<file path="config.mk">
export PLATFORM = asap7
export DESIGN_NAME = text_write_ctrl
export DESIGN_NICKNAME = d
export VERILOG_FILES = /design/src/rtl/text_pkg.sv /design/src/rtl/text_char_class.sv /design/src/rtl/text_write_ctrl.sv
export SDC_FILE = /design/constraint.sdc
export NUM_CORES = 1
export LEC_CHECK = 0
export ABC_AREA = 1
export BUFFER_PORTS_ARGS = -buffer_cell BUFx2_ASAP7_75t_R
export CORE_ASPECT_RATIO = 0.5
export CORE_MARGIN = 1
export CORE_UTILIZATION = 50
export CORNER = BC
export CTS_CLUSTER_DIAMETER = 25
export DETAILED_ROUTE_END_ITERATION = 10
export HOLD_SLACK_MARGIN = 3.0
export PLACE_DENSITY = 0.73
export SYNTH_ARGS = -nofsm -noshare
export SYNTH_HDL_FRONTEND = slang
export SYNTH_SLANG_ARGS = --single-unit
</file>
<file path="constraint.sdc">
# times in ps, capacitances in fF
create_clock -name clk -period 240 [get_ports clk]
set_input_delay 48 -clock clk [delete_from_list [all_inputs] [get_ports clk]]
set_output_delay 48 -clock clk [all_outputs]
set_load 3 [all_outputs]
</file>
<file path="src/rtl/text_pkg.sv">
// text_pkg: shared definitions for the text path (write controller,
// character RAM and renderer).
//   - ASCII control/printable constants
//   - state_t : write-controller FSM states
//   - char_class_t : class of a received byte
//   - is_printable() : printable-range test for an 8-bit code
package text_pkg;

  localparam logic [7:0] ASCII_BS       = 8'h08;
  localparam logic [7:0] ASCII_LF       = 8'h0A;
  localparam logic [7:0] ASCII_CR       = 8'h0D;
  localparam logic [7:0] ASCII_ESC      = 8'h1B;
  localparam logic [7:0] ASCII_PRINT_LO = 8'h20;
  localparam logic [7:0] ASCII_PRINT_HI = 8'h7E;

  typedef enum logic {
    IDLE,
    CLEAR_WAIT
  } state_t;

  typedef enum logic [2:0] {
    CLS_PRINT,
    CLS_CR,
    CLS_LF,
    CLS_BS,
    CLS_ESC,
    CLS_OTHER
  } char_class_t;

  function automatic logic is_printable(input logic [7:0] code);
    return (code >= ASCII_PRINT_LO) && (code <= ASCII_PRINT_HI);
  endfunction

endpackage

</file>
<file path="src/rtl/text_char_class.sv">
// text_char_class: purely combinational byte classifier.
// Ports:
//   rx_data  in   DATA_WIDTH  received byte
//   cls      out  char_class_t  PRINT / CR / LF / BS / ESC / OTHER
// Bytes wider than 8 bits with any upper bit set are classed OTHER.
module text_char_class
  import text_pkg::*;
#(
  parameter int DATA_WIDTH = 8
) (
  input  logic [DATA_WIDTH-1:0] rx_data,
  output char_class_t           cls
);

  logic is_ascii;
  logic [7:0] code;

  always_comb begin
    code     = rx_data[7:0];
    is_ascii = (rx_data >> 8) == '0;
    cls      = CLS_OTHER;
    if (is_ascii) begin
      if (is_printable(code))   cls = CLS_PRINT;
      else if (code == ASCII_CR)  cls = CLS_CR;
      else if (code == ASCII_LF)  cls = CLS_LF;
      else if (code == ASCII_BS)  cls = CLS_BS;
      else if (code == ASCII_ESC) cls = CLS_ESC;
    end
  end

endmodule

</file>
<file path="src/rtl/text_write_ctrl.sv">
// text_write_ctrl: turns received ASCII bytes into character-RAM writes,
// owns the text cursor and issues whole-screen clear requests.
// Ports:
//   clk, reset (async, active-high)
//   rx_data/rx_valid/rx_ready : byte input handshake
//   we, w_row, w_col, din     : RAM write port (address/data hold when we=0)
//   clear                     : one-cycle RAM wipe request
//   cur_row, cur_col          : current cursor
// Build option: define TEXT_WR_BACKSPACE_EN to handle 0x08 as an erasing
// backspace; otherwise 0x08 is consumed with no effect.
// All outputs are registered; the byte accepted on an edge produces its
// write/clear in the following cycle and moves the cursor on that edge.
module text_write_ctrl
  import text_pkg::*;
#(
  parameter int DATA_WIDTH   = 8,
  parameter int ROWS         = 4,
  parameter int COLS         = 32,
  parameter int CLEAR_CYCLES = ROWS*COLS+2
) (
  input  logic                      clk,
  input  logic                      reset,
  input  logic [DATA_WIDTH-1:0]     rx_data,
  input  logic                      rx_valid,
  output logic                      rx_ready,
  output logic                      we,
  output logic [$clog2(ROWS)-1:0]   w_row,
  output logic [$clog2(COLS)-1:0]   w_col,
  output logic [DATA_WIDTH-1:0]     din,
  output logic                      clear,
  output logic [$clog2(ROWS)-1:0]   cur_row,
  output logic [$clog2(COLS)-1:0]   cur_col
);

  localparam int ROW_W = $clog2(ROWS);
  localparam int COL_W = $clog2(COLS);
  localparam int CNT_W = (CLEAR_CYCLES > 2) ? $clog2(CLEAR_CYCLES) : 1;

  localparam logic [ROW_W-1:0] ROW_LAST = ROW_W'(ROWS-1);
  localparam logic [COL_W-1:0] COL_LAST = COL_W'(COLS-1);

  char_class_t cls;

  state_t                 state_q, state_d;
  logic [CNT_W-1:0]       cnt_q, cnt_d;
  logic [ROW_W-1:0]       row_d, row_inc;
  logic [COL_W-1:0]       col_d;
  logic                   we_d, clear_d;
  logic [ROW_W-1:0]       w_row_d;
  logic [COL_W-1:0]       w_col_d;
  logic [DATA_WIDTH-1:0]  din_d;

  text_char_class #(.DATA_WIDTH(DATA_WIDTH)) u_class (
    .rx_data (rx_data),
    .cls     (cls)
  );

  // Explicit wrap compare keeps non-power-of-two ROWS correct.
  assign row_inc = (cur_row == ROW_LAST) ? '0 : cur_row + ROW_W'(1);

  always_comb begin
    state_d = state_q;
    cnt_d   = cnt_q;
    row_d   = cur_row;
    col_d   = cur_col;
    we_d    = 1'b0;
    clear_d = 1'b0;
    w_row_d = w_row;
    w_col_d = w_col;
    din_d   = din;

    unique case (state_q)
      IDLE: begin
        if (rx_valid) begin
          case (cls)
            CLS_PRINT: begin
              we_d    = 1'b1;
              w_row_d = cur_row;
              w_col_d = cur_col;
              din_d   = rx_data;
              if (cur_col == COL_LAST) begin
                col_d = '0;
                row_d = row_inc;
              end else begin
                col_d = cur_col + COL_W'(1);
              end
            end
            CLS_CR: col_d = '0;
            CLS_LF: begin
              col_d = '0;
              row_d = row_inc;
            end
`ifdef TEXT_WR_BACKSPACE_EN
            CLS_BS: begin
              // Erase the cell the cursor steps back onto; (0,0) is a no-op.
              if (cur_col != '0) begin
                col_d   = cur_col - COL_W'(1);
                we_d    = 1'b1;
                w_row_d = cur_row;
                w_col_d = cur_col - COL_W'(1);
                din_d   = '0;
              end else if (cur_row != '0) begin
                row_d   = cur_row - ROW_W'(1);
                col_d   = COL_LAST;
                we_d    = 1'b1;
                w_row_d = cur_row - ROW_W'(1);
                w_col_d = COL_LAST;
                din_d   = '0;
              end
            end
`endif
            CLS_ESC: begin
              clear_d = 1'b1;
              row_d   = '0;
              col_d   = '0;
              state_d = CLEAR_WAIT;
              cnt_d   = CNT_W'(CLEAR_CYCLES-1);
            end
            default: ;
          endcase
        end
      end
      CLEAR_WAIT: begin
        if (cnt_q == '0) state_d = IDLE;
        else             cnt_d   = cnt_q - CNT_W'(1);
      end
      default: state_d = IDLE;
    endcase
  end

  always_ff @(posedge clk or posedge reset) begin
    if (reset) begin
      state_q  <= IDLE;
      cnt_q    <= '0;
      rx_ready <= 1'b1;
      we       <= 1'b0;
      clear    <= 1'b0;
      w_row    <= '0;
      w_col    <= '0;
      din      <= '0;
      cur_row  <= '0;
      cur_col  <= '0;
    end else begin
      state_q  <= state_d;
      cnt_q    <= cnt_d;
      rx_ready <= (state_d == IDLE);
      we       <= we_d;
      clear    <= clear_d;
      w_row    <= w_row_d;
      w_col    <= w_col_d;
      din      <= din_d;
      cur_row  <= row_d;
      cur_col  <= col_d;
    end
  end

endmodule

</file>
<file path="asap7_excerpts/config.mk">
# Some lines of asap7/config.mk
# The design's config.mk overrides what is set with ?=.
export DONT_USE_CELLS          = *x1p*_ASAP7* *xp*_ASAP7*
export DONT_USE_CELLS          += SDF* ICG*
export IO_PLACER_H             ?= M4
export IO_PLACER_V             ?= M5
export PLACE_DENSITY ?= 0.60
export MIN_ROUTING_LAYER       ?= M2
export MIN_CLK_ROUTING_LAYER   ?= M4
export MAX_ROUTING_LAYER       ?= M7
</file>
<file path="asap7_excerpts/tech.lef">
# Some lines of asap7/lef/asap7_tech_1x_201209.lef
LAYER M2
  TYPE ROUTING ;
  DIRECTION HORIZONTAL ;
  WIDTH 0.018 ;
  PITCH 0.045 0.036 ;
END M2
LAYER M3
  TYPE ROUTING ;
  DIRECTION VERTICAL ;
  PITCH 0.036 ;
  WIDTH 0.018 ;
END M3
LAYER M4
  TYPE ROUTING ;
  DIRECTION HORIZONTAL ;
  PITCH 0.048 ;
  WIDTH 0.024 ;
END M4
LAYER M5
  TYPE ROUTING ;
  DIRECTION VERTICAL ;
  PITCH 0.048 ;
  WIDTH 0.024 ;
END M5
LAYER M6
  TYPE ROUTING ;
  DIRECTION HORIZONTAL ;
  PITCH 0.064 ;
  WIDTH 0.032 ;
END M6
LAYER M7
  TYPE ROUTING ;
  DIRECTION VERTICAL ;
  PITCH 0.064 ;
  WIDTH 0.032 ;
  TYPE ROUTING ;
  DIRECTION VERTICAL ;
END M7
# Some lines of asap7/lef/asap7sc7p5t_28_R_1x_220121a.lef
SITE asap7sc7p5t
  CLASS CORE ;
  SIZE 0.054 BY 0.270 ;
END asap7sc7p5t
</file>
<file path="asap7_excerpts/setRC.tcl">
# Some lines of asap7/setRC.tcl
# kohm/um and fF/um, for estimates until the routed wires are extracted.
set_layer_rc -layer M2 -resistance 4.62311E-02 -capacitance 1.84542E-01
set_layer_rc -layer M3 -resistance 3.63251E-02 -capacitance 1.53955E-01
set_layer_rc -layer M4 -resistance 2.03083E-02 -capacitance 1.89434E-01
set_layer_rc -layer M5 -resistance 1.93005E-02 -capacitance 1.71593E-01
set_layer_rc -layer M6 -resistance 1.18619E-02 -capacitance 1.76146E-01
set_layer_rc -layer M7 -resistance 1.25311E-02 -capacitance 1.47030E-01
set_wire_rc -signal -resistance 3.23151E-02 -capacitance 1.73323E-01
set_wire_rc -clock -resistance 5.13971E-02 -capacitance 1.44549E-01
</file>
<file path="asap7_excerpts/cells.lib">
/* Excerpt of the cell library that the flow read, with its values unchanged. It holds, for a
   selection of cell families, the type with the most total area after synthesis of run 1. It also
   covers part of the worst setup path after layout of run 1. Some of that path's arcs have their
   delay table, with only the index points near the path's slews and loads. All files have the units
   and conditions of the first. Other cells, attributes and tables are omitted. */
/* asap7/lib/NLDM/asap7sc7p5t_AO_RVT_FF_nldm_211120.lib.gz */
library (asap7sc7p5t_AO_RVT_FF_nldm_211120) {
  delay_model : table_lookup;
  capacitive_load_unit (1,ff);
  leakage_power_unit : "1pW";
  time_unit : "1ps";
  voltage_unit : "1V";
  nom_temperature : 0;
  nom_voltage : 0.77;
  operating_conditions (PVT_0P77V_0C) {
    process : 1;
    temperature : 0;
    voltage : 0.77;
  }
  lu_table_template (delay_template_7x7_x1) {
    variable_1 : input_net_transition;
    variable_2 : total_output_net_capacitance;
  }
  cell (AOI21x1_ASAP7_75t_R) {
    area : 0.11664;
    pin (Y) {
      direction : output;
      function : "(!A1 * !B) + (!A2 * !B)";
      timing () {
        related_pin : "A2";
        timing_sense : negative_unate;
        timing_type : combinational;
        cell_rise (delay_template_7x7_x1) {
          index_1 ("10, 20");
          index_2 ("5.76, 11.52, 23.04");
          values ( \
            "21.6687, 36.3202, 65.4578", \
            "24.143, 38.7732, 67.8957" \
          );
        }
      }
    }
    pin (A1) {
      direction : input;
      capacitance : 1.23979;
    }
    pin (A2) {
      direction : input;
      capacitance : 1.08977;
    }
    pin (B) {
      direction : input;
      capacitance : 1.24162;
    }
  }
}
/* asap7/lib/NLDM/asap7sc7p5t_INVBUF_RVT_FF_nldm_220122.lib.gz */
library (asap7sc7p5t_INVBUF_RVT_FF_nldm_211120) {
  lu_table_template (delay_template_7x7_x1) {
    variable_1 : input_net_transition;
    variable_2 : total_output_net_capacitance;
  }
  cell (INVx6_ASAP7_75t_R) {
    area : 0.11664;
    pin (Y) {
      direction : output;
      function : "!A";
      timing () {
        related_pin : "A";
        timing_sense : negative_unate;
        timing_type : combinational;
        cell_rise (delay_template_7x7_x1) {
          index_1 ("20, 40");
          index_2 ("5.76, 11.52, 23.04");
          values ( \
            "9.58456, 13.2167, 18.8423", \
            "12.6889, 17.5425, 24.853" \
          );
        }
      }
    }
    pin (A) {
      direction : input;
      capacitance : 3.86653;
    }
  }
}
/* asap7/lib/NLDM/asap7sc7p5t_SIMPLE_RVT_FF_nldm_211120.lib.gz */
library (asap7sc7p5t_SIMPLE_RVT_FF_nldm_250407) {
  lu_table_template (delay_template_7x7) {
    variable_1 : input_net_transition;
    variable_2 : total_output_net_capacitance;
  }
  cell (NAND2x1_ASAP7_75t_R) {
    area : 0.08748;
    cell_leakage_power : 73.0228;
    leakage_power () {
      value : 73.0228;
    }
    pin (Y) {
      direction : output;
      function : "(!A) + (!B)";
    }
    pin (A) {
      direction : input;
      capacitance : 1.07898;
    }
    pin (B) {
      direction : input;
      capacitance : 1.08055;
    }
  }
  cell (NAND2x2_ASAP7_75t_R) {
    area : 0.1458;
    pin (Y) {
      direction : output;
      function : "(!A) + (!B)";
      timing () {
        related_pin : "A";
        timing_sense : negative_unate;
        timing_type : combinational;
        cell_rise (delay_template_7x7) {
          index_1 ("40, 80");
          index_2 ("2.88, 5.76");
          values ( \
            "19.5022, 24.8643", \
            "26.5498, 33.5988" \
          );
        }
      }
    }
    pin (A) {
      direction : input;
      capacitance : 2.09909;
    }
    pin (B) {
      direction : input;
      capacitance : 2.22176;
    }
  }
  cell (NOR2x1_ASAP7_75t_R) {
    area : 0.08748;
    cell_leakage_power : 45.8729;
    leakage_power () {
      value : 45.8729;
    }
    pin (Y) {
      direction : output;
      function : "(!A * !B)";
    }
    pin (A) {
      direction : input;
      capacitance : 1.08944;
    }
    pin (B) {
      direction : input;
      capacitance : 1.10419;
    }
  }
  cell (NOR2x2_ASAP7_75t_R) {
    area : 0.1458;
    pin (Y) {
      direction : output;
      function : "(!A * !B)";
      timing () {
        related_pin : "A";
        timing_sense : negative_unate;
        timing_type : combinational;
        cell_fall (delay_template_7x7) {
          index_1 ("10, 20, 40, 80");
          index_2 ("5.76, 11.52");
          values ( \
            "13.7471, 20.5541", \
            "16.8879, 23.7455", \
            "21.8272, 29.9906", \
            "28.4557, 39.1611" \
          );
        }
      }
    }
    pin (A) {
      direction : input;
      capacitance : 2.10831;
    }
    pin (B) {
      direction : input;
      capacitance : 2.22658;
    }
  }
}
/* asap7/lib/NLDM/asap7sc7p5t_SEQ_RVT_FF_nldm_220123.lib */
library (asap7sc7p5t_SEQ_RVT_FF_nldm_220123) {
  lu_table_template (delay_template_7x7) {
    variable_1 : input_net_transition;
    variable_2 : total_output_net_capacitance;
  }
  cell (DFFASRHQNx1_ASAP7_75t_R) {
    area : 0.37908;
    leakage_power () {
      value : 190.671;
    }
    pin (QN) {
      direction : output;
      function : "IQN";
      timing () {
        related_pin : "CLK";
        timing_sense : non_unate;
        timing_type : rising_edge;
        cell_fall (delay_template_7x7) {
          index_1 ("10, 20, 40");
          index_2 ("2.88, 5.76, 11.52, 23.04");
          values ( \
            "48.2945, 57.9249, 73.4601, 101.169", \
            "51.0991, 60.73, 76.2625, 103.966", \
            "55.2367, 64.8754, 80.4174, 108.155" \
          );
        }
      }
    }
    pin (CLK) {
      direction : input;
      capacitance : 0.503152;
    }
    pin (D) {
      direction : input;
      capacitance : 0.623429;
    }
    pin (RESETN) {
      direction : input;
      capacitance : 0.802909;
    }
    pin (SETN) {
      direction : input;
      capacitance : 1.16446;
    }
    ff (IQN,IQNN) {
      clear : "!SETN";
      clocked_on : "CLK";
      next_state : "!D";
      preset : "!RESETN";
    }
  }
}
</file>
* Cells and area after synthesis of run 1, for the excerpt's cell types
Instances and area:
- DFFASRHQNx1 | count 34, total area 12.889 µm²
- NAND2x1 | count 34, total area 2.974 µm²
- NOR2x1 | count 34, total area 2.974 µm²
- AOI21x1 | count 5, total area 0.583 µm²
- NOR2x2 | count 4, total area 0.583 µm²
- NAND2x2 | count 2, total area 0.292 µm²
- INVx6 | count 1, total area 0.117 µm²
- types not in the excerpt (15) | count 115, total area 9.535 µm²
- all cells | count 229, total area 29.947 µm²

* Cell delays on the worst setup path of the routed design of run 1
Extracted parasitics: loads include the wires, and delays are computed at the effective capacitance, not at the whole load.
Launch: path kind register to register, clock arrival at the launching flip-flop 40.3 ps
Arcs:
- DFFASRHQNx1 | arc CLK->QN, transitions rise->fall, wire delay to the input 0.0 ps, input slew 16.5 ps, load 6.01 fF, arc delay 60.2 ps, arrival at the output 100.5 ps
- NAND2x2 | arc A->Y, transitions fall->rise, wire delay to the input 0.5 ps, input slew 43.0 ps, load 2.98 fF, arc delay 20.1 ps, arrival at the output 121.2 ps
- NOR2x2 | arc A->Y, transitions rise->fall, wire delay to the input 0.3 ps, input slew 21.9 ps, load 7.03 fF, arc delay 18.7 ps, arrival at the output 140.2 ps
- NAND2x2 | arc B->Y, transitions fall->rise, wire delay to the input 0.5 ps, input slew 24.7 ps, load 4.84 fF, arc delay 17.0 ps, arrival at the output 157.6 ps
- NOR2x2 | arc B->Y, transitions rise->fall, wire delay to the input 0.5 ps, input slew 21.7 ps, load 2.55 fF, arc delay 11.2 ps, arrival at the output 169.3 ps
- AOI21x1 | arc A2->Y, transitions fall->rise, wire delay to the input 0.1 ps, input slew 14.8 ps, load 12.03 fF, arc delay 38.4 ps, arrival at the output 207.9 ps
- NOR2x2 | arc B->Y, transitions rise->fall, wire delay to the input 0.7 ps, input slew 76.5 ps, load 4.66 fF, arc delay 22.6 ps, arrival at the output 231.1 ps
- INVx6 | arc A->Y, transitions fall->rise, wire delay to the input 0.4 ps, input slew 28.9 ps, load 9.26 fF, arc delay 12.5 ps, arrival at the output 244.0 ps
- OAI21x1 | arc A2->Y, transitions rise->fall, wire delay to the input 2.6 ps, input slew 20.1 ps, load 0.86 fF, arc delay 8.7 ps, arrival at the output 255.3 ps
At the end point: arrival 255.4 ps, data required time 277.3 ps, setup slack 21.9 ps

==> out/summary.txt, run 1 <==
Power per cell area -> 20300 nW/µm²
N_diodes -> 0
Number of global-route vias before repair -> 1992
Starting Density -> 53.5%
Critical Path AT -> 255 ps
Clk sinks -> 34
Most used flip-flop cell after synthesis -> DFFASRHQNx1
Core Area -> 56.0 µm²
Reg clk slew, reported paths -> 18 ps
Avg Cell Area, Syn -> 0.131 µm²
Slew Viols, Final -> 0
M3 wire len -> 242 µm
Rel. slew slack -> 69.7%
I/O pins -> 36
Final TNS setup -> 0 ps
Root buf cell -> BUFx4
Hpwl dp -> 413 µm
Port bufs -> 35
Yosys warning count -> 1
Post-Syn Area -> 29.9 µm²
Worst slew pin tran -> 97.0 ps
M2 WL -> 218 µm
LEAKAGE -> 17.1 nW
GRT Util Overall -> 7.08%
Min-delay worst type -> primary input to asynchronous set/reset pin
Startpoint Class -> flip-flop
CTS Hold Buffers Added -> 0
Final hold violations -> 0
Yosys reg bits -> 34
Peak VDD IR -> 8.78 mV
Sequential cell fraction of total power -> 39.1%
Post-Place Cells -> 336
Mapped Cells -> 229
CTS Buf Count -> 5
CP Max Fanout -> 9
Clock buffer depth -> 2
P_int -> 0.000411 W
Area Overhead vs Synth -> 20.0%
Htree depth -> 2
CP Class -> flip-flop to flip-flop
Outcome -> completed
R2R Path Start -> cnt_q[0]
# fillers -> 326
CP required -> 277 ps
Layout Nets -> 316
Worst Reg-to-Reg Cells -> 8
Ys async rst share -> 100%
Clock network power share -> 19.2%
Antenna Nets Post-Route -> 0
Worst-Skew Late Latency -> 41 ps
Largest net degree at the start of global routing -> 21
Share of cells above drive strength 1 -> 21.6%
Via density -> 5.95
Final worst clock skew -> 2.50 ps
Die area -> 96.7 µm²
Hold WS -> 25.2 ps
Fin crit share -> 90.9%
Max Fclk -> 4590 MHz
RePlAce Congestion -> 0.525
CTS tree -> built
Non-filler instance count after layout -> 344
M4 wire len -> 47 µm
Post-CTS Setup Bufs -> 0
Comb pwr share -> 41.7%
Drt first pass iters -> 2
RSZ-0062 raised after global routing -> no
Switching Fraction -> 43.8%
WL final -> 526 µm
Tot Pwr -> 0.000730 W
Vias -> 2048
Max_cap viols -> 0
GRT Residual Overflow -> 0
Synth unique cells -> 22
Reg2Reg Setup Slack -> 22 ps
Minimum clock period -> 218 ps
Register area share after synthesis -> 43.0%
Initial DRC Count -> 38
Final core occ -> 64.2%
NetSw -> 0.000320 W
Wire per inst -> 1.53 µm
Post-CTS sizing -> 0
Die span in y -> 7.47 µm
First-pass GRT wire length -> 894 µm
Worst flop-to-flop path endpoint -> cnt_q[0]
CP Capture Type -> flip-flop
Die width -> 12.9 µm
# setup viols final -> 0
Drt drc -> 0
Row count -> 19
==> how the worst max path moves through the flow <==
stage,start,endpoint
2_1_floorplan,cnt_q[0],state_q
3_3_place_gp,cnt_q[0],state_q
3_5_place_dp,cnt_q[0],cnt_q[0]
4_1_cts,cnt_q[0],state_q
5_1_grt,cnt_q[0],cnt_q[0]
6_report,cnt_q[0],cnt_q[0]
==> worst max-delay path: stages (launching register included) <==
cell and delay [ps]:
DFFASRHQNx1 60, NAND2x2 20, NOR2x2 19, NAND2x2 17, NOR2x2 11, AOI21x1 38, NOR2x2 23, INVx6 13
OAI21x1 9
==> metal layers <==
metal / up-vias / share of wire [%] / GRT usage (%)
M4: 24 / 8.9 / 2.66
M5: 0 / 3.4 / 1.98
M6: 0 / 0 / 0
M3: 95 / 46 / 13.3
M2: 1108 / 41 / 16.8
M1: 821 / - / -
M7: - / 0 / 0
==> layout make-up <==
cell class	count	area, µm²	area share (%)
clock inverter	3	0.248	0.690
tap	38	1.11	3.08
sequential	34	12.9	35.9
tie	34	1.49	4.14
inverter	45	2.04	5.68
multi-input combinational	144	14.6	40.5
timing repair buffer	41	3.08	8.56
clock buffer	5	0.510	1.42
==> power groups by stage <==
stage               combinational (W)  sequential, W  clock [W]
floorplan                    0.000248       0.000285          0
global placement             0.000302       0.000289          0
detailed placement           0.000305       0.000291          0
CTS                          0.000307       0.000286   0.000142
global route                 0.000320       0.000289   0.000148
finish                       0.000305       0.000285   0.000140
==> placed cells by master, fill, tap and decap left out <==
cell type,count
INVx1,44
BUFx2,35
NAND2x1,34
NOR2x1,34
DFFASRHQNx1,34
TIEHIx1,34
OAI21x1,24
AO21x1,15
NAND3x1,7
AND3x1,6
BUFx3,6
AOI21x1,5
OA21x2,5
BUFx4,5
NOR2x2,4
AND2x2,3
NAND2x2,2
INVx3,2
INVx6,1
OR2x4,1
AOI22x1,1
AND4x1,1
XOR2x2,1
OR4x1,1
INVx5,1
==> state kept, by name, indices dropped and copies added, names as in the netlist, 2 cells and up <==
| signal | flops |
|---|---|
| cnt_q | 8 |
| cur_col | 5 |
| cur_row | 2 |
| din | 8 |
| w_col | 5 |
| w_row | 2 |
==> cell families (layout without fill, tap and decap cells) <==
logic type,Yosys count,in the layout,synth area share [%]
simple gates,93,93,30.2
compound gates,50,50,17.9
buf+inv,50,94,8.18
flops,34,34,43.0
other cells,1,34,0.146
xor+xnor,1,1,0.536
==> metrics by stage <==
stage,setup WS [ps],instance area (µm²)
finish,21.9,35.9
global route,15.3,35.9
CTS,23.8,35.9
detailed placement,25.7,35.2
global placement,30.2,35.2
floorplan,37.1,31.4
==> cell usage after synthesis, types with 2 or more instances <==
master / count / area [µm²]
DFFASRHQNx1: 34 / 12.9
AND3x1: 6 / 0.525
AND2x2: 3 / 0.262
AOI21x1: 5 / 0.583
NOR2x2: 4 / 0.583
OA21x2: 5 / 0.510
BUFx2: 2 / 0.146
NAND2x2: 2 / 0.292
NOR2x1: 34 / 2.97
NAND2x1: 34 / 2.97
BUFx3: 3 / 0.262
NAND3x1: 7 / 1.12
AO21x1: 15 / 1.31
INVx1: 44 / 1.92
OAI21x1: 24 / 2.80
(Power assumes the default switching activity.)
==> run 2: changes to the inputs <==
- CELL_PAD_IN_SITES_DETAIL_PLACEMENT: unset -> 0
- CELL_PAD_IN_SITES_GLOBAL_PLACEMENT: unset -> 1
- CORE_UTILIZATION: 50 -> 45
- PLACE_DENSITY: 0.73 -> unset
- PLACE_DENSITY_LB_ADDON: unset -> 0.1
==> out/summary.txt, run 2 (synthesis gave the netlist of run 1 again) <==
Fin crit share -> 89.7%
CP startpoint -> cnt_q[0]
Vias -> 2036
Peak VDD IR -> 5.72 mV
Non-filler instance count after layout -> 346
P_int -> 0.000411 W
Sequential cell fraction of total power -> 39.6%
I/O pins -> 36
Via density -> 5.88
N_diodes -> 0
CP Class -> flip-flop to flip-flop
Worst slew pin tran -> 79.0 ps
Buffers and inverters on the worst path -> 1
Clk sinks -> 34
First-pass GRT wire length -> 884 µm
Min-delay worst type -> primary input to asynchronous set/reset pin
Switching Fraction -> 42.8%
Drt first pass iters -> 2
Final core occ -> 55.0%
CTS Buf Count -> 5
Biggest regs -> cnt_q: 8 flops, din: 8 flops
Row count -> 21
Reg2Reg Setup Slack -> 25 ps
Outcome -> completed
Cell family with most CP delay -> simple AND/OR/NAND/NOR gates
Startpoint Class -> flip-flop
Slew Viols, Final -> 0
CP required -> 268 ps
Clock network power share -> 17.9%
Reg clk slew, reported paths -> 16 ps
WL final -> 520 µm
Slowest-stage cell, CP -> DFFASRHQNx1
LEAKAGE -> 17.0 nW
Worst Reg-to-Reg Cells -> 7
R2R Path Start -> cnt_q[0]
Die span in y -> 7.77 µm
Layout Nets -> 315
Number of global-route vias before repair -> 1941
Final worst clock skew -> 2.44 ps
Area Overhead vs Synth -> 19.8%
NetSw -> 0.000308 W
# setup viols final -> 0
Post-Place Cells -> 339
Largest stage delay, worst path -> 60 ps
CP Capture Type -> flip-flop
Critical path depth -> 7
Wire per inst -> 1.50 µm
Critical-path cell list -> NAND2x2 > NOR2x2 > NAND2x2 > NOR2x2 > AOI21x1 > NOR2x2 > INVx6
Die area -> 105 µm²
Final TNS setup -> 0 ps
Max_cap viols -> 0
Rel. slew slack -> 75.3%
Post-CTS Setup Bufs -> 0
Critical Path End -> state_q
Critical Path AT -> 243 ps
Hpwl dp -> 419 µm
Initial DRC Count -> 15
RePlAce Congestion -> 0.527
CTS tree -> built
CTS Hold Buffers Added -> 0
Port bufs -> 35
Worst-Skew Late Latency -> 40 ps
GRT Residual Overflow -> 0
Post-CTS sizing -> 0
GRT Util Overall -> 6.74%
Clock buffer depth -> 2
Comb pwr share -> 42.4%
Htree depth -> 2
Power per cell area -> 20100 nW/µm²
Antenna Nets Post-Route -> 0
Final hold violations -> 0
Minimum clock period -> 215 ps
Core Area -> 65.2 µm²
Largest net degree at the start of global routing -> 35
Top cell by count, worst path -> NOR2x2
Share of cells above drive strength 1 -> 21.1%
Root buf cell -> BUFx4
CP Max Fanout -> 9
Max Fclk -> 4650 MHz
Most common cell after layout, fill and taps aside -> INVx1
Starting Density -> 45.9%
Drt drc -> 0
Die width -> 13.5 µm
Worst flop-to-flop path endpoint -> state_q
RSZ-0062 raised after global routing -> no
Most frequent cells in the layout -> 44 x INVx1, 36 x BUFx2
==> run 2: changes by cell type in the layout (fill, tap and decap cells not counted), sizes merged <==
cell  delta
INV      -2
==> run 2: power groups by stage <==
stage	combinational (W)	sequential (W)	clock, W
3_3_place_gp	0.000303	0.000290	0
6_report	0.000305	0.000285	0.000129
5_1_grt	0.000322	0.000289	0.000137
4_1_cts	0.000308	0.000286	0.000132
2_1_floorplan	0.000248	0.000285	0
3_5_place_dp	0.000307	0.000290	0
==> run 2: worst min path at each step <==
stage               start        to  slack [ps]  cells after the start
2_1_floorplan    cnt_q[5]  cnt_q[5]          38                      1
3_3_place_gp     cnt_q[5]  cnt_q[5]          41                      1
3_5_place_dp     cnt_q[5]  cnt_q[5]          41                      1
4_1_cts        rx_data[4]    din[4]          33                      3
5_1_grt             reset  cnt_q[6]          34                      3
6_report            reset  cnt_q[6]          33                      3
==> run 2: worst reg2reg max path: cells and delay by family (launching register included) <==
kind,cells,stage delay [ps]
AO/OA/AOI/OAI,1,38
buffers and inverters,1,13
flip-flops,1,60
AND/OR/NAND/NOR,5,91
==> run 2: stage by stage <==
step	area, µm²	worst slack, ps	total power, W	hold slack [ps]
after detailed placement	35.2	25.9	0.000597	40.5
after floorplan	31.4	37.1	0.000533	38.2
after global placement	35.2	29.9	0.000593	40.6
final	35.9	24.8	0.000719	32.6
after global routing	35.9	15.7	0.000747	33.6
after CTS	35.9	24.7	0.000725	32.9
==> run 2: final cells by class <==
| type | instances | area (µm²) |
|---|---|---|
| clock buffer | 6 | 0.583 |
| multi-input combinational | 144 | 14.6 |
| fill | 393 | 29.3 |
| tap | 42 | 1.22 |
| sequential | 34 | 12.9 |
| inverter | 45 | 2.04 |
| clock inverter | 1 | 0.0875 |
| tie | 34 | 1.49 |
| timing repair buffer | 40 | 2.99 |
==> run 2: metal layers <==
layer	share of wire (%)	global-route usage (%)	up-vias	wire, µm
M1	-	-	818	-
M2	43	15.8	1108	224
M3	46	12.6	78	239
M4	5.2	2.22	32	27
M5	5.4	2.66	0	28
M6	0	0	0	0
M7	0	0	-	0
==> run 3: changes to the inputs <==
- clock period: 240 -> 200 ps (I/O delays scaled with it)
==> out/summary.txt, run 3 (synthesis gave the netlist of run 1 again) <==
Cell family with most CP delay -> simple AND/OR/NAND/NOR gates
Max Fclk -> 5330 MHz
I/O pins -> 36
Initial DRC Count -> 23
Critical-path cell list -> NAND2x1 > NOR2x2 > NAND2x2 > NOR2x2 > AOI21x1 > BUFx3 > OAI21x1 > OAI21x1
R2R Path Start -> cnt_q[3]
# fillers -> 393
Buffers and inverters on the worst path -> 1
Number of global-route vias before repair -> 1938
# setup viols final -> 0
Tot Pwr -> 0.000942 W
Worst Reg-to-Reg Cells -> 8
Wire per inst -> 1.45 µm
Pre-CTS WS -> 12.4 ps
Slowest-stage cell, CP -> DFFASRHQNx1
CP required -> 228 ps
Most common cell after layout, fill and taps aside -> INVx1
Minimum clock period -> 188 ps
Final worst slack -> 12.4 ps
CP Class -> flip-flop to flip-flop
Final worst clock skew -> 2.50 ps
CP Max Fanout -> 6
Rel. slew slack -> 77.9%
Fin crit share -> 93.8%
Post-CTS sizing -> 0
Most frequent cells in the layout -> 44 x INVx1, 37 x BUFx2
Post-CTS Setup Bufs -> 0
Core Area -> 65.2 µm²
Hold WS -> 14.6 ps
Largest stage delay, worst path -> 53 ps
CTS tree -> built
Share of cells above drive strength 1 -> 23.8%
CTS Buf Count -> 5
Largest net degree at the start of global routing -> 30
Htree depth -> 2
Row count -> 21
Starting Density -> 45.9%
Reg clk slew, reported paths -> 16 ps
Layout Nets -> 325
Peak VDD IR -> 7.46 mV
Worst flop-to-flop path endpoint -> cnt_q[4]
Drt first pass iters -> 3
RePlAce Congestion -> 0.488
CTS Hold Buffers Added -> 1
Biggest regs -> cnt_q: 8 flops, din: 8 flops
Drt drc -> 0
Area Overhead vs Synth -> 24.1%
Die span in y -> 7.77 µm
Startpoint Class -> flip-flop
Min-delay worst type -> primary input to asynchronous set/reset pin
GRT Util Overall -> 6.70%
Die area -> 105 µm²
Finished Cell Area -> 37.2 µm²
Antenna Nets Post-Route -> 0
First-pass GRT wire length -> 887 µm
Final TNS setup -> 0 ps
Vias -> 2088
N_diodes -> 0
Via density -> 5.85
Reg2Reg Setup Slack -> 12 ps
GRT Residual Overflow -> 0
Critical Path AT -> 215 ps
Final hold violations -> 0
Port bufs -> 35
Worst-Skew Late Latency -> 41 ps
WL final -> 519 µm
Power per cell area -> 25300 nW/µm²
CP Capture Type -> flip-flop
Hpwl dp -> 422 µm
Outcome -> completed
Max_cap viols -> 0
Die width -> 13.5 µm
Clock buffer depth -> 2
Slew Viols, Final -> 0
Worst slew pin tran -> 70.7 ps
LEAKAGE -> 18.4 nW
RSZ-0062 raised after global routing -> no
Area after DPL -> 36.1 µm²
Clk sinks -> 34
Root buf cell -> BUFx4
[run 3: cell count changes in the layout (fill, tap and decap cells not counted)]
| cell | delta |
|---|---|
| INVx4 | -1 |
| BUFx3 | +7 |
| BUFx6f | +2 |
| BUFx12 | +1 |
| BUFx2 | +1 |
| BUFx8 | +1 |
[run 3: per-stage QoR]
step | utilization [%] | std cells
final | 57.0 | 357
after global routing | 57.0 | 357
after CTS | 57.0 | 357
after detailed placement | 55.4 | 348
after global placement | 55.4 | 348
after floorplan | - | 262
[run 3: how the worst max path moves through the flow]
stage / startpoint / end / slack, ps / cells after the start
after floorplan: cnt_q[0] / state_q / -2 / 7
after global routing: cnt_q[3] / cnt_q[5] / 5 / 8
final: cnt_q[3] / cnt_q[4] / 12 / 8
after global placement: rx_data[5] / w_col[2] / 13 / 8
after CTS: cnt_q[3] / cnt_q[4] / 11 / 8
after detailed placement: rx_data[5] / din[1] / 12 / 8
[run 3: routing by layer]
metal / routed length (µm) / GRT usage [%] / share of wire, % / vias up
M7: 0 / 0 / 0 / -
M2: 223 / 16.4 / 43 / 1119
M6: 0 / 0 / 0 / 0
M3: 234 / 12.0 / 45 / 98
M5: 21 / 2.23 / 4.0 / 0
M1: - / - / - / 839
M4: 40 / 2.37 / 7.7 / 32
[run 3: layout make-up]
type	count	area, µm²	share of cell area (%)
Multi-Input combinational cell	144	14.6	39.2
Sequential cell	34	12.9	34.7
Timing Repair Buffer	50	3.97	10.7
Inverter	45	2.04	5.49
Tie cell	34	1.49	4.00
Tap cell	42	1.22	3.30
Clock buffer	8	0.991	2.67
[run 3: worst min-delay path, cell delays in order]
cell,delay (ps)
BUFx2,10
BUFx2,12
INVx1,16
[run 3: power by group]
part / internal [W] / total [W] / leakage (nW) / switching, W
registers: 0.000282 / 0.000326 / 3.71 / 0.0000436
logic: 0.000163 / 0.000408 / 13.9 / 0.000245
clock network: 0.000122 / 0.000208 / 0.805 / 0.0000857
